## src/rtl/ram_seq_ctrl_pkg.sv

```systemverilog
// ram_seq_ctrl shared types and constants.
// State encoding, RAM geometry and timer sizing helper.
package ram_seq_ctrl_pkg;

   localparam int ADDR_W   = 5;
   localparam int DATA_W   = 4;
   localparam int LAST_IDX = 31;

   typedef enum logic [2:0] {
      IDLE,
      P_ADDR,
      P_SHOW,
      P_GAP,
      C_PREP,
      C_WAIT,
      A_WAIT,
      A_WR
   } state_t;

   // Counter width able to hold the largest (count - 1).
   function automatic int cnt_width(input int a, input int b, input int c);
      int m;
      m = a;
      if (b > m) m = b;
      if (c > m) m = c;
      return (m < 2) ? 1 : $clog2(m);
   endfunction

endpackage

```

## src/rtl/ram_seq_ctrl_timer.sv

```systemverilog
// seq_timer: loadable down-counter with zero flag and clear.
// Shared by playback on/gap timing and the optional wait timeout.
module seq_timer #(
   parameter int W = 8
) (
   input  logic         clk,
   input  logic         reset,
   input  logic         clear,
   input  logic         load,
   input  logic [W-1:0] load_val,
   output logic         zero
);

   logic [W-1:0] cnt;

   // Count down to zero and hold; load/clear take priority.
   always_ff @(posedge clk) begin
      if (reset) begin
         cnt <= '0;
      end else if (clear) begin
         cnt <= '0;
      end else if (load) begin
         cnt <= load_val;
      end else if (cnt != '0) begin
         cnt <= cnt - W'(1);
      end
   end

   assign zero = (cnt == '0);

endmodule

```

## src/rtl/ram_seq_ctrl.sv

```systemverilog
// ram_seq_ctrl: playback, check and append on a 32x4 sequence RAM.
// Define RAM_SEQ_CTRL_TIMEOUT_EN to abort idle waits with a miss.
module ram_seq_ctrl
   import ram_seq_ctrl_pkg::*;
#(
   parameter int ON_CYCLES      = 1000,
   parameter int GAP_CYCLES     = 500,
   parameter int TIMEOUT_CYCLES = 5000
) (
   input  logic              clk,
   input  logic              reset,
   input  logic              play_start,
   input  logic              check_start,
   input  logic [ADDR_W-1:0] limit,
   input  logic              btn_valid,
   input  logic [DATA_W-1:0] btn_data,
   input  logic [DATA_W-1:0] ram_q,
   output logic [ADDR_W-1:0] ram_addr,
   output logic              ram_we,
   output logic [DATA_W-1:0] ram_data,
   output logic [DATA_W-1:0] led_out,
   output logic              busy,
   output logic              hit,
   output logic              miss,
   output logic              done,
   output logic              full
);

   localparam int CW =
      cnt_width(ON_CYCLES, GAP_CYCLES, TIMEOUT_CYCLES);

   state_t            state, state_n;
   logic [ADDR_W-1:0] idx, idx_n;
   logic [ADDR_W-1:0] lim, lim_n;
   logic [ADDR_W-1:0] addr_n;
   logic [DATA_W-1:0] data_n, led_n;
   logic              we_n, hit_n, miss_n;
   logic              done_n, full_n;
   logic              t_clr, t_load, t_zero;
   logic [CW-1:0]     t_val;

   seq_timer #(.W(CW)) u_timer (
      .clk      (clk),
      .reset    (reset),
      .clear    (t_clr),
      .load     (t_load),
      .load_val (t_val),
      .zero     (t_zero)
   );

   // State and registered outputs.
   always_ff @(posedge clk) begin
      if (reset) begin
         state    <= IDLE;
         idx      <= '0;
         lim      <= '0;
         ram_addr <= '0;
         ram_we   <= 1'b0;
         ram_data <= '0;
         led_out  <= '0;
         busy     <= 1'b0;
         hit      <= 1'b0;
         miss     <= 1'b0;
         done     <= 1'b0;
         full     <= 1'b0;
      end else begin
         state    <= state_n;
         idx      <= idx_n;
         lim      <= lim_n;
         ram_addr <= addr_n;
         ram_we   <= we_n;
         ram_data <= data_n;
         led_out  <= led_n;
         busy     <= (state_n != IDLE);
         hit      <= hit_n;
         miss     <= miss_n;
         done     <= done_n;
         full     <= full_n;
      end
   end

   // Next state, next outputs and timer control.
   always_comb begin
      state_n = state;
      idx_n   = idx;
      lim_n   = lim;
      addr_n  = ram_addr;
      we_n    = 1'b0;
      data_n  = ram_data;
      led_n   = led_out;
      hit_n   = 1'b0;
      miss_n  = 1'b0;
      done_n  = 1'b0;
      full_n  = full;
      t_clr   = 1'b0;
      t_load  = 1'b0;
      t_val   = '0;
      unique case (state)
         IDLE: begin
            t_clr = 1'b1;
            if (play_start) begin
               state_n = P_ADDR;
               idx_n   = '0;
               lim_n   = limit;
               addr_n  = '0;
               full_n  = 1'b0;
            end else if (check_start) begin
               state_n = C_PREP;
               idx_n   = '0;
               lim_n   = limit;
               addr_n  = '0;
            end
         end
         P_ADDR: begin
            state_n = P_SHOW;
            led_n   = ram_q;
            t_load  = 1'b1;
            t_val   = CW'(ON_CYCLES - 1);
         end
         P_SHOW: begin
            if (t_zero) begin
               state_n = P_GAP;
               led_n   = '0;
               t_load  = 1'b1;
               t_val   = CW'(GAP_CYCLES - 1);
            end
         end
         P_GAP: begin
            if (t_zero) begin
               if (idx == lim) begin
                  state_n = IDLE;
                  done_n  = 1'b1;
               end else begin
                  state_n = P_ADDR;
                  idx_n   = idx + ADDR_W'(1);
                  addr_n  = idx + ADDR_W'(1);
               end
            end
         end
         C_PREP: begin
            state_n = C_WAIT;
`ifdef RAM_SEQ_CTRL_TIMEOUT_EN
            t_load  = 1'b1;
            t_val   = CW'(TIMEOUT_CYCLES - 1);
`endif
         end
         C_WAIT: begin
            if (btn_valid) begin
               if (btn_data != ram_q) begin
                  state_n = IDLE;
                  miss_n  = 1'b1;
               end else if (idx != lim) begin
                  state_n = C_PREP;
                  idx_n   = idx + ADDR_W'(1);
                  addr_n  = idx + ADDR_W'(1);
               end else begin
                  hit_n = 1'b1;
                  if (lim == ADDR_W'(LAST_IDX)) begin
                     state_n = IDLE;
                     full_n  = 1'b1;
                  end else begin
                     state_n = A_WAIT;
`ifdef RAM_SEQ_CTRL_TIMEOUT_EN
                     t_load  = 1'b1;
                     t_val   = CW'(TIMEOUT_CYCLES - 1);
`endif
                  end
               end
            end
`ifdef RAM_SEQ_CTRL_TIMEOUT_EN
            else if (t_zero) begin
               state_n = IDLE;
               miss_n  = 1'b1;
            end
`endif
         end
         A_WAIT: begin
            if (btn_valid) begin
               state_n = A_WR;
               we_n    = 1'b1;
               addr_n  = lim + ADDR_W'(1);
               data_n  = btn_data;
            end
`ifdef RAM_SEQ_CTRL_TIMEOUT_EN
            else if (t_zero) begin
               state_n = IDLE;
               miss_n  = 1'b1;
            end
`endif
         end
         A_WR: begin
            state_n = IDLE;
            done_n  = 1'b1;
         end
         default: begin
            state_n = IDLE;
         end
      endcase
   end

endmodule
```

## config.mk

```make
export PLATFORM = ihp-sg13g2
export DESIGN_NAME = ram_seq_ctrl
export DESIGN_NICKNAME = d
export VERILOG_FILES = /design/src/rtl/ram_seq_ctrl_pkg.sv /design/src/rtl/ram_seq_ctrl_timer.sv /design/src/rtl/ram_seq_ctrl.sv
export SDC_FILE = /design/constraint.sdc
export NUM_CORES = 1
export LEC_CHECK = 0
export ABC_AREA = 1
export BUFFER_PORTS_ARGS = -buffer_cell sg13g2_buf_2
export CAP_MARGIN = 20
export CORE_UTILIZATION = 35
export CTS_CLUSTER_SIZE = 5
export DETAILED_ROUTE_END_ITERATION = 10
export GPL_TIMING_DRIVEN = 0
export PLACE_DENSITY = 0.5
export REMOVE_ABC_BUFFERS = 1
export SKIP_LAST_GASP = 1
export SYNTH_ARGS = -nofsm -noshare
export SYNTH_HDL_FRONTEND = slang
export SYNTH_SLANG_ARGS = --single-unit
```

## constraint.sdc

```tcl
create_clock -name clk -period 4.1 [get_ports clk]
set_input_delay 0.41 -clock clk [delete_from_list [all_inputs] [get_ports clk]]
set_output_delay 0.41 -clock clk [all_outputs]
set_load 0.03 [all_outputs]
```

==> results.sh, run 1 <==
export IMPL_status="complete, no violations"
export IMPL_dpl_instance_area_um2=5100
export IMPL_ff2ff_setup_slack_ns=2.05
export IMPL_metal4_length_um=128
export IMPL_grt_max_degree=9
export IMPL_antenna_found_initial=0
export IMPL_numCtsBuffers=9
export IMPL_worstPathRequired_ns=4.20
export IMPL_die_w_um=148
export IMPL_grt_overflow=0
export IMPL_drv_slew=0
export IMPL_io_buffers=36
export IMPL_critPathKind="reg2reg"
export IMPL_drcViolationCount=0
export IMPL_maxCapViolations=0
export IMPL_min_path_cells=2
export IMPL_cts_clk_slew_worst_paths_ns=0.05
export IMPL_synth_common_cells="inv_1 (50), nor2_1 (48), dfrbpq_1 (45)"
export IMPL_cts_sinks=45
export IMPL_cp_end_kind="register"
export IMPL_grt_pass1_wl_mm=13.5
export IMPL_hold_violations=0
export IMPL_fin_cells=408
export IMPL_path_buf_inv=2
export IMPL_drive_gt1_frac=0.132
export IMPL_drv_fanout=0
export IMPL_max_vdd_ir_drop_uv=3990
export IMPL_synth_cells=314
export IMPL_io_pins=37
export IMPL_yosys_warnings=1
export IMPL_routedWlPerCell_um=20.1
export IMPL_finalClockSkew_ns=0.00323
export IMPL_slew_headroom=0.795
export IMPL_cp_num_cells=10
export IMPL_cellPowerDensity_nw_per_um2=295
export IMPL_setup_tns_final_ns=0
export IMPL_p_leak_uw=0.452
export IMPL_synthDistinctLibCells=25
export IMPL_totalWireLength_mm=8.20
export IMPL_synthFlopType="dfrbpq_1"
export IMPL_post_cts_resized=0
export IMPL_synth_top_area_share=0.495
export IMPL_whs_ns=0.289
export IMPL_diodes=0
export IMPL_synthTopCellsByArea="dfrbpq_1 (50%), nor2_1 (7.8%), inv_1 (6.1%)"
export IMPL_placedCellCount=396
export IMPL_postCtsSetupRepairBufs=0
export IMPL_hold_path_class="reg2reg"
export IMPL_cts_tree="done"
export IMPL_rsz0062_at_grt="false"
export IMPL_path_delay_family="simple AND/OR/NAND/NOR gates"
export IMPL_tightestPinTransition_ns=0.514
export IMPL_area_delta_synth_final_pct=17.8
export IMPL_ant_nets=0
export IMPL_core_area_um2=12300
export IMPL_regToRegStartpoint="u_timer.cnt[0]$_SDFFE_PP0P_"
export IMPL_dpl_hpwl_mm=6.54
export IMPL_taps=0
export IMPL_rows=29
export IMPL_routedLengthmetal2_mm=4.78
export IMPL_gr_usage_all_layers=0.0556
export IMPL_die_y_um=148
export IMPL_yosysMostFrequentCell="inv_1"
export IMPL_ctsHoldBuffers=0
export IMPL_finalSetupViolations=0
export IMPL_synth_area_um2=4450
export IMPL_clock_fmax_ghz=0.487
export IMPL_clock_path_buffers=2
export IMPL_ys_ff_latch=45
export IMPL_synth_avg_cell_area_um2=14.2
export IMPL_start_util=0.362
export IMPL_worst_path_max_delay_cell="nand4_1"
export IMPL_ys_seq_area_frac=0.495
export IMPL_htree_levels=3
export IMPL_crit_chain="nor2_2 > nand4_1 > nor3_2 > nand4_1 > nand2_1 > nand2_2 > buf_1 > inv_1 > nor2_1 > nor3_1"
export IMPL_wl_metal3_mm=3.29
export IMPL_crit_fanout=8
export IMPL_vias=2084
export IMPL_arrival_ns=2.15
export IMPL_cts_root_buf="buf_4"
export IMPL_startpoint_type="register"
export IMPL_drtPass1Iterations=4
export IMPL_hold_end="full$_SDFFE_PP0P_"
export IMPL_rr_endpoint="idx[0]$_SDFFE_PP0P_"
export IMPL_cpPeakStageDelay_ns=0.47
export IMPL_min_period_ns=2.05
export IMPL_p_total_uw=1550
export IMPL_fin_nets=425
export IMPL_cpMostUsedCell="nand4_1"
export IMPL_die_area_um2=21800
export IMPL_grt_pass1_vias=2212
export IMPL_yosys_area_top_type="dfrbpq_1"
export IMPL_drt_iter0_drc=134
export IMPL_ff2ff_path_depth=10
export IMPL_insertion_delay_ns=0.23
export IMPL_fin_crit_sh=0.501
export IMPL_final_cell_area_um2=5250
export IMPL_gp_congestion=0.465
export IMPL_min_delay_start="full$_SDFFE_PP0P_"
export IMPL_viasPerCell=5.11
==> cell type report <==
cell class	instances	area (um^2)
fill	808	7070
sequential	45	2200
multi-input combinational	212	1910
timing repair buffer	44	385
tie	45	327
inverter	50	272
clock buffer	9	131
clock inverter	3	16.3
==> state kept, by name, summed over array words and instances (netlist names) <==
signal and flops:
done 1, led_out 4, ram_we 1, hit 1, ram_data 4, ram_addr 5
full 1, idx 5, lim 5, busy 1, miss 1, u_timer.cnt 13
state 3
==> layer usage <==
layer,vias to the layer above,part of all wire,GRT usage
Metal1,1186,-,-
Metal2,879,0.58,0.147
Metal3,19,0.40,0.0822
Metal4,0,0.016,0.00106
Metal5,-,0,0
==> worst max path at each step <==
stage / start / to / slack [ns]
after floorplan: u_timer.cnt[0]$_SDFFE_PP0P_ / idx[0]$_SDFFE_PP0P_ / 2.55
after global placement: u_timer.cnt[0]$_SDFFE_PP0P_ / idx[0]$_SDFFE_PP0P_ / 1.97
after detailed placement: u_timer.cnt[1]$_SDFFE_PP0P_ / idx[3]$_SDFFE_PP0P_ / 2.01
after CTS: u_timer.cnt[1]$_SDFFE_PP0P_ / idx[3]$_SDFFE_PP0P_ / 2.00
after global routing: u_timer.cnt[0]$_SDFFE_PP0P_ / idx[0]$_SDFFE_PP0P_ / 1.70
final: u_timer.cnt[0]$_SDFFE_PP0P_ / idx[0]$_SDFFE_PP0P_ / 2.05
==> cells by family after synthesis <==
logic type | count (synthesis) | synth area share
buffers and inverters | 56 | 0.0742
other | 1 | 0.00163
AO/OA/AOI/OAI | 53 | 0.112
flip-flops | 45 | 0.495
AND/OR/NAND/NOR | 145 | 0.271
XOR/XNOR | 14 | 0.0456
==> stage by stage <==
step / worst slack [ns] / utilization
finish: 2.05 / 0.426
global route: 1.70 / 0.426
CTS: 2.00 / 0.426
detailed placement: 2.01 / 0.414
global placement: 1.97 / 0.409
floorplan: 2.55 / -
==> where the power goes <==
part	switching (uW)	total, uW	internal, uW
Combinational	352	563	211
Clock	99.0	182	82.9
Sequential	53.2	804	751
Total	504	1550	1040
==> layout by cell type (no fill, tap or decap), drive strengths merged, types with 5 or more instances in the layout <==
cell type	count
buf	53
xnor2	11
nor2b	9
dfrbpq	45
nand2	39
o21ai	17
nor3	25
a22oi	5
nor2	51
inv	53
tiehi	45
nand3	10
a21oi	30
==> worst min-delay path, stage by stage, from the launching register on <==
cell      delay [ns]
dfrbpq_1        0.18
inv_1           0.03
a21oi_1         0.05
No activity file was read; power rests on OpenSTA's default activity.
==> inputs of run 2 (changes only) <==
ABC_AREA = 0   (was 1)
PLACE_DENSITY = 0.52   (was 0.5)
clock period = 1.7 ns   (was 4.1 ns; I/O delays follow)
==> results.sh, run 2 <==
export IMPL_cellPowerDensity_nw_per_um2=668
export IMPL_setup_slack_ns=0.163
export IMPL_synth_xor_area_frac=0.0674
export IMPL_gr_usage_all_layers=0.0585
export IMPL_cts_root_buf="buf_4"
export IMPL_regToRegStartpoint="state[2]$_SDFF_PP0_"
export IMPL_startpoint_type="register"
export IMPL_final_cell_area_um2=5390
export IMPL_arrival_ns=1.62
export IMPL_yosys_warnings=1
export IMPL_path_buf_inv=4
export IMPL_grt_overflow=0
export IMPL_ff2ff_path_depth=9
export IMPL_placedCellCount=369
export IMPL_taps=0
export IMPL_synth_top_area_share=0.488
export IMPL_die_area_um2=22100
export IMPL_synthMuxAreaShare=0.00803
export IMPL_regMostFlops="u_timer.cnt"
export IMPL_path_delay_family="buffers and inverters"
export IMPL_drv_fanout=0
export IMPL_hold_path_class="in2reg"
export IMPL_switching_share=0.323
export IMPL_drcViolationCount=0
export IMPL_io_buffers=36
export IMPL_synthSimpleGateAreaFrac=0.254
export IMPL_cts_sinks=45
export IMPL_p_seq_frac=0.506
export IMPL_largest_reg_flops=13
export IMPL_ant_nets=0
export IMPL_tightestPinTransition_ns=0.376
export IMPL_synth_comb_area_leader="simple AND/OR/NAND/NOR gates"
export IMPL_status="complete, no violations"
export IMPL_synth_area_um2=4520
export IMPL_dpl_hpwl_mm=6.85
export IMPL_grt_max_degree=9
export IMPL_drive_gt1_frac=0.151
export IMPL_gp_congestion=0.466
export IMPL_max_vdd_ir_drop_uv=6760
export IMPL_ff2ff_setup_slack_ns=0.16
export IMPL_cts_tree="done"
export IMPL_vias=2217
export IMPL_crit_chain="buf_2 > buf_4 > nor2b_1 > o21ai_1 > o21ai_1 > buf_2 > buf_2 > nand2_2 > a221oi_1"
export IMPL_p_int_uw=2440
export IMPL_maxCapViolations=0
export IMPL_drt_iter0_drc=138
export IMPL_fin_cells=383
export IMPL_grt_pass1_wl_mm=14.3
export IMPL_drtPass1Iterations=4
export IMPL_slew_headroom=0.850
export IMPL_comb_power_share=0.368
export IMPL_htree_levels=3
export IMPL_p_total_uw=3600
export IMPL_clock_fmax_ghz=0.650
export IMPL_die_y_um=149
export IMPL_core_area_um2=12400
export IMPL_worst_path_max_delay_cell="dfrbpq_1"
export IMPL_numCtsBuffers=9
export IMPL_ys_seq_area_frac=0.488
export IMPL_die_w_um=149
export IMPL_crit_path_start="state[2]$_SDFF_PP0_"
export IMPL_cpMostUsedCell="buf_2"
export IMPL_switchingPower_uw=1160
export IMPL_crit_fanout=8
export IMPL_yosysMostFrequentCell="dfrbpq_1"
export IMPL_grt_pass1_vias=2262
export IMPL_viasPerCell=5.79
export IMPL_critPathCapture="ram_addr[4]$_SDFFE_PP0P_"
export IMPL_fin_crit_sh=0.904
export IMPL_clock_path_buffers=2
export IMPL_dp_slack_ns=-0.143
export IMPL_synth_common_cells="dfrbpq_1 (45), nand2_1 (32), nor2_1 (31)"
export IMPL_io_pins=37
export IMPL_start_util=0.364
export IMPL_synthFlopType="dfrbpq_1"
export IMPL_synth_cells=284
export IMPL_rsz0062_at_grt="false"
export IMPL_cp_end_kind="register"
export IMPL_finalClockSkew_ns=0.00766
export IMPL_cts_clk_slew_worst_paths_ns=0.05
export IMPL_drv_slew=0
export IMPL_antenna_found_initial=0
export IMPL_fin_nets=400
export IMPL_rows=29
export IMPL_dpl_instance_area_um2=5190
export IMPL_final_cell_mix="dfrbpq_1 (45), tiehi (45), buf_2 (41)"
export IMPL_synthDistinctLibCells=31
export IMPL_worstPathRequired_ns=1.78
export IMPL_ctsHoldBuffers=0
export IMPL_diodes=0
export IMPL_critPathKind="reg2reg"
export IMPL_min_period_ns=1.54
export IMPL_synth_compound_area_frac=0.148
export IMPL_clock_power_share=0.126
export IMPL_synth_avg_cell_area_um2=15.9
export IMPL_synthTopCellsByArea="dfrbpq_1 (49%), a21oi_1 (6.0%), nand2_1 (5.1%)"
export IMPL_yosys_area_top_type="dfrbpq_1"
export IMPL_ys_ff_latch=45
export IMPL_area_delta_synth_final_pct=19.1
export IMPL_totalWireLength_mm=9.13
export IMPL_cpPeakStageDelay_ns=0.19
export IMPL_finalSetupViolations=0
export IMPL_cp_num_cells=9
export IMPL_p_leak_uw=0.455
export IMPL_routedWlPerCell_um=23.8
export IMPL_rr_endpoint="ram_addr[4]$_SDFFE_PP0P_"
export IMPL_hold_violations=0
export IMPL_insertion_delay_ns=0.23
## run 2: cell types whose count changed in the layout (fill, tap and decap cells not counted), sizes merged, moves of 9 or more
| cell | delta |
|---|---|
| buf | +12 |
| inv | -42 |
| nand2b | +9 |
| nor2 | -20 |
| nor3 | -18 |
## run 2: worst min-delay path, delay by kind of cell
kind | cells | cell delay (ns)
AO/OA/AOI/OAI | 1 | 0.05
buffers and inverters | 1 | 0.06
AND/OR/NAND/NOR | 1 | 0.03
## run 2: logic make-up (layout without fill, tap and decap cells)
kind of cell    after synthesis  in the layout
simple gates                128            128
other cells                   1             45
buf+inv                      21             76
compound gates               66             66
flops                        45             45
xor+xnor                     21             21
mux                           2              2
## run 2: layout make-up
| class | count | area (um^2) |
|---|---|---|
| Fill cell | 787 | 7030 |
| Sequential cell | 45 | 2200 |
| Multi-Input combinational cell | 217 | 2170 |
| Timing Repair Buffer | 56 | 495 |
| Tie cell | 45 | 327 |
| Clock buffer | 9 | 131 |
| Inverter | 8 | 43.5 |
| Clock inverter | 3 | 16.3 |
## run 2: worst min path at each step
| stage | depth (start not counted) | slack (ns) | from | to |
|---|---|---|---|---|
| floorplan | 1 | 0.22 | reset | busy$_SDFF_PP0_ |
| global placement | 2 | 0.29 | ram_data[1]$_SDFFE_PP0P_ | ram_data[1]$_SDFFE_PP0P_ |
| detailed placement | 2 | 0.29 | ram_data[2]$_SDFFE_PP0P_ | ram_data[2]$_SDFFE_PP0P_ |
| CTS | 3 | 0.09 | limit[4] | lim[4]$_SDFFE_PP0P_ |
| global route | 3 | 0.08 | limit[4] | lim[4]$_SDFFE_PP0P_ |
| finish | 3 | 0.1 | limit[3] | lim[3]$_SDFFE_PP0P_ |
## run 2: timing repair
action	4_1_cts	5_1_grt
pin swaps	1	1
setup buffers	2	1
resized for setup	4	6
endpoints found under the hold margin	0	0
endpoints found under the setup margin	6	6
## run 2: through the flow
step                      TNS (ns)   util  hold WS (ns)
after CTS                        0  0.432        0.0863
after global routing             0  0.434        0.0828
after global placement       -1.03  0.408         0.287
final                            0  0.434        0.0998
after floorplan                  0      -         0.223
after detailed placement    -0.679  0.418         0.293
## run 2: power by group through the flow
stage	Combinational (uW)	Clock (uW)	Sequential, uW
finish	1320	452	1820
global route	1470	523	1840
CTS	1320	473	1810
detailed placement	1250	0	1830
global placement	1170	0	1860
floorplan	816	0	1890
## run 2: metal layers
layer   up-vias  GRT usage  wire, um  share of wire
Metal1     1175          -         -              -
Metal2      988      0.151      5060           0.55
Metal3       52     0.0883      3800           0.42
Metal4        2    0.00188       271          0.030
Metal5        -          0         0              0
==> inputs of run 3 (changes only) <==
clock period = 1.3 ns   (was 1.7 ns; I/O delays follow)
==> results.sh, run 3 (synthesis results as in run 2) <==
export IMPL_grt_pass1_wl_mm=14.8
export IMPL_viasPerCell=5.64
export IMPL_clock_fmax_ghz=0.717
export IMPL_dpl_instance_area_um2=5190
export IMPL_final_cell_mix="tiehi (45), buf_2 (45), dfrbpq_1 (36)"
export IMPL_numCtsBuffers=9
export IMPL_die_y_um=149
export IMPL_maxCapViolations=0
export IMPL_p_leak_uw=0.441
export IMPL_worst_path_max_delay_cell="dfrbpq_2"
export IMPL_dpl_hpwl_mm=6.85
export IMPL_max_vdd_ir_drop_uv=15400
export IMPL_largest_reg_flops=13
export IMPL_diodes=0
export IMPL_arrival_ns=1.50
export IMPL_switching_share=0.319
export IMPL_htree_levels=3
export IMPL_gr_usage_all_layers=0.0604
export IMPL_path_delay_family="buffers and inverters"
export IMPL_drt_iter0_drc=110
export IMPL_comb_power_share=0.433
export IMPL_final_util=0.461
export IMPL_cts_sinks=45
export IMPL_cellPowerDensity_nw_per_um2=919
export IMPL_die_area_um2=22100
export IMPL_taps=0
export IMPL_cp_end_kind="register"
export IMPL_tightestPinTransition_ns=0.378
export IMPL_io_pins=37
export IMPL_clock_path_buffers=2
export IMPL_whs_ns=0.0587
export IMPL_fin_crit_sh=1.07
export IMPL_finalSetupViolations=18
export IMPL_insertion_delay_ns=0.23
export IMPL_slew_headroom=0.849
export IMPL_drtPass1Iterations=4
export IMPL_nFillCells=765
export IMPL_cpMostUsedCell="buf_2"
export IMPL_ff2ff_setup_slack_ns=-0.09
export IMPL_metal4_length_um=244
export IMPL_ant_nets=0
export IMPL_crit_chain="nor4_2 > buf_2 > nand4_1 > buf_2 > a22oi_1 > o21ai_1 > buf_2 > buf_8 > nand2_2 > a221oi_1"
export IMPL_finalClockSkew_ns=0.00670
export IMPL_cts_clk_slew_worst_paths_ns=0.05
export IMPL_hold_path_class="in2reg"
export IMPL_critPathKind="reg2reg"
export IMPL_regMostFlops="u_timer.cnt"
export IMPL_status="finished, violations left"
export IMPL_grt_overflow=0
export IMPL_drive_gt1_frac=0.219
export IMPL_switchingPower_uw=1680
export IMPL_final_cell_area_um2=5720
export IMPL_routedWlPerCell_um=23.4
export IMPL_p_seq_frac=0.455
export IMPL_vias=2290
export IMPL_grt_pass1_vias=2331
export IMPL_die_w_um=149
export IMPL_cpPeakStageDelay_ns=0.20
export IMPL_hold_violations=0
export IMPL_rsz0062_at_grt="true"
export IMPL_fin_nets=423
export IMPL_worstPathRequired_ns=1.40
export IMPL_core_area_um2=12400
export IMPL_drcViolationCount=0
export IMPL_dp_slack_ns=-0.543
export IMPL_antenna_found_initial=0
export IMPL_routedLengthmetal2_mm=5.39
export IMPL_p_total_uw=5260
export IMPL_crit_fanout=8
export IMPL_clock_power_share=0.112
export IMPL_setup_slack_ns=-0.0941
export IMPL_io_buffers=36
export IMPL_wl_metal3_mm=3.85
export IMPL_totalWireLength_mm=9.51
export IMPL_cts_tree="done"
export IMPL_rows=29
export IMPL_p_int_uw=3580
export IMPL_min_period_ns=1.39
export IMPL_drv_fanout=0
export IMPL_start_util=0.364
export IMPL_grt_max_degree=9
export IMPL_gp_congestion=0.466
export IMPL_cts_root_buf="buf_4"
export IMPL_drv_slew=0
export IMPL_path_buf_inv=4
export IMPL_area_delta_synth_final_pct=26.5
export IMPL_violations="negative setup slack"
export IMPL_startpoint_type="register"
## run 3: cell types whose count changed in the layout (fill, tap and decap cells not counted), sizes merged
cell,before,now
buf,65,88
## run 3: final timing paths
check	to	startpoint	depth (start not counted)
max	ram_addr[2]$_SDFFE_PP0P_	u_timer.cnt[11]$_SDFFE_PP0P_	10
min	lim[3]$_SDFFE_PP0P_	limit[3]	3
max reg2reg	ram_addr[2]$_SDFFE_PP0P_	u_timer.cnt[11]$_SDFFE_PP0P_	10
min reg2reg	u_timer.cnt[12]$_SDFFE_PP0P_	u_timer.cnt[12]$_SDFFE_PP0P_	2
## run 3: power groups by stage
stage / sequential (uW) / combinational [uW] / clock (uW)
4_1_cts: 2390 / 2000 / 618
3_5_place_dp: 2400 / 1630 / 0
6_report: 2390 / 2280 / 588
3_3_place_gp: 2440 / 1530 / 0
2_1_floorplan: 2480 / 1070 / 0
5_1_grt: 2420 / 2490 / 684
## run 3: metrics by stage
stage	instances	setup TNS, ns
after floorplan	315	-0.818
after global placement	351	-5.68
after detailed placement	369	-6.47
after CTS	399	-0.867
after global routing	406	-3.83
final	406	-1.20
## run 3: repair_timing
action                                  CTS  global route
hold buffers                              0             0
pin swaps                                17             8
resized for setup                        32            15
endpoints found under the setup margin   31            33
setup buffers                            22             8
endpoints found under the hold margin     0             0
## run 3: layer usage
layer | GRT usage | vias to the layer above | share of wire
Metal5 | 0 | - | 0.0019
Metal2 | 0.157 | 1008 | 0.57
Metal1 | - | 1224 | -
Metal3 | 0.0909 | 56 | 0.40
Metal4 | 0.00146 | 2 | 0.026
## run 3: layout make-up
cell class | instances | area [um^2] | share of cell area
Timing Repair Buffer | 79 | 760 | 0.133
Tie cell | 45 | 327 | 0.0571
Clock inverter | 3 | 16.3 | 0.00285
Multi-Input combinational cell | 217 | 2220 | 0.389
Inverter | 8 | 43.5 | 0.00761
Sequential cell | 45 | 2220 | 0.388
Clock buffer | 9 | 131 | 0.0228
## run 3: worst reg2reg max path, stage by stage (launching register included)
cell	delay [ns]
dfrbpq_2	0.20
nor4_2	0.18
buf_2	0.12
nand4_1	0.10
buf_2	0.12
a22oi_1	0.12
o21ai_1	0.08
buf_2	0.10
buf_8	0.09
nand2_2	0.06
a221oi_1	0.10
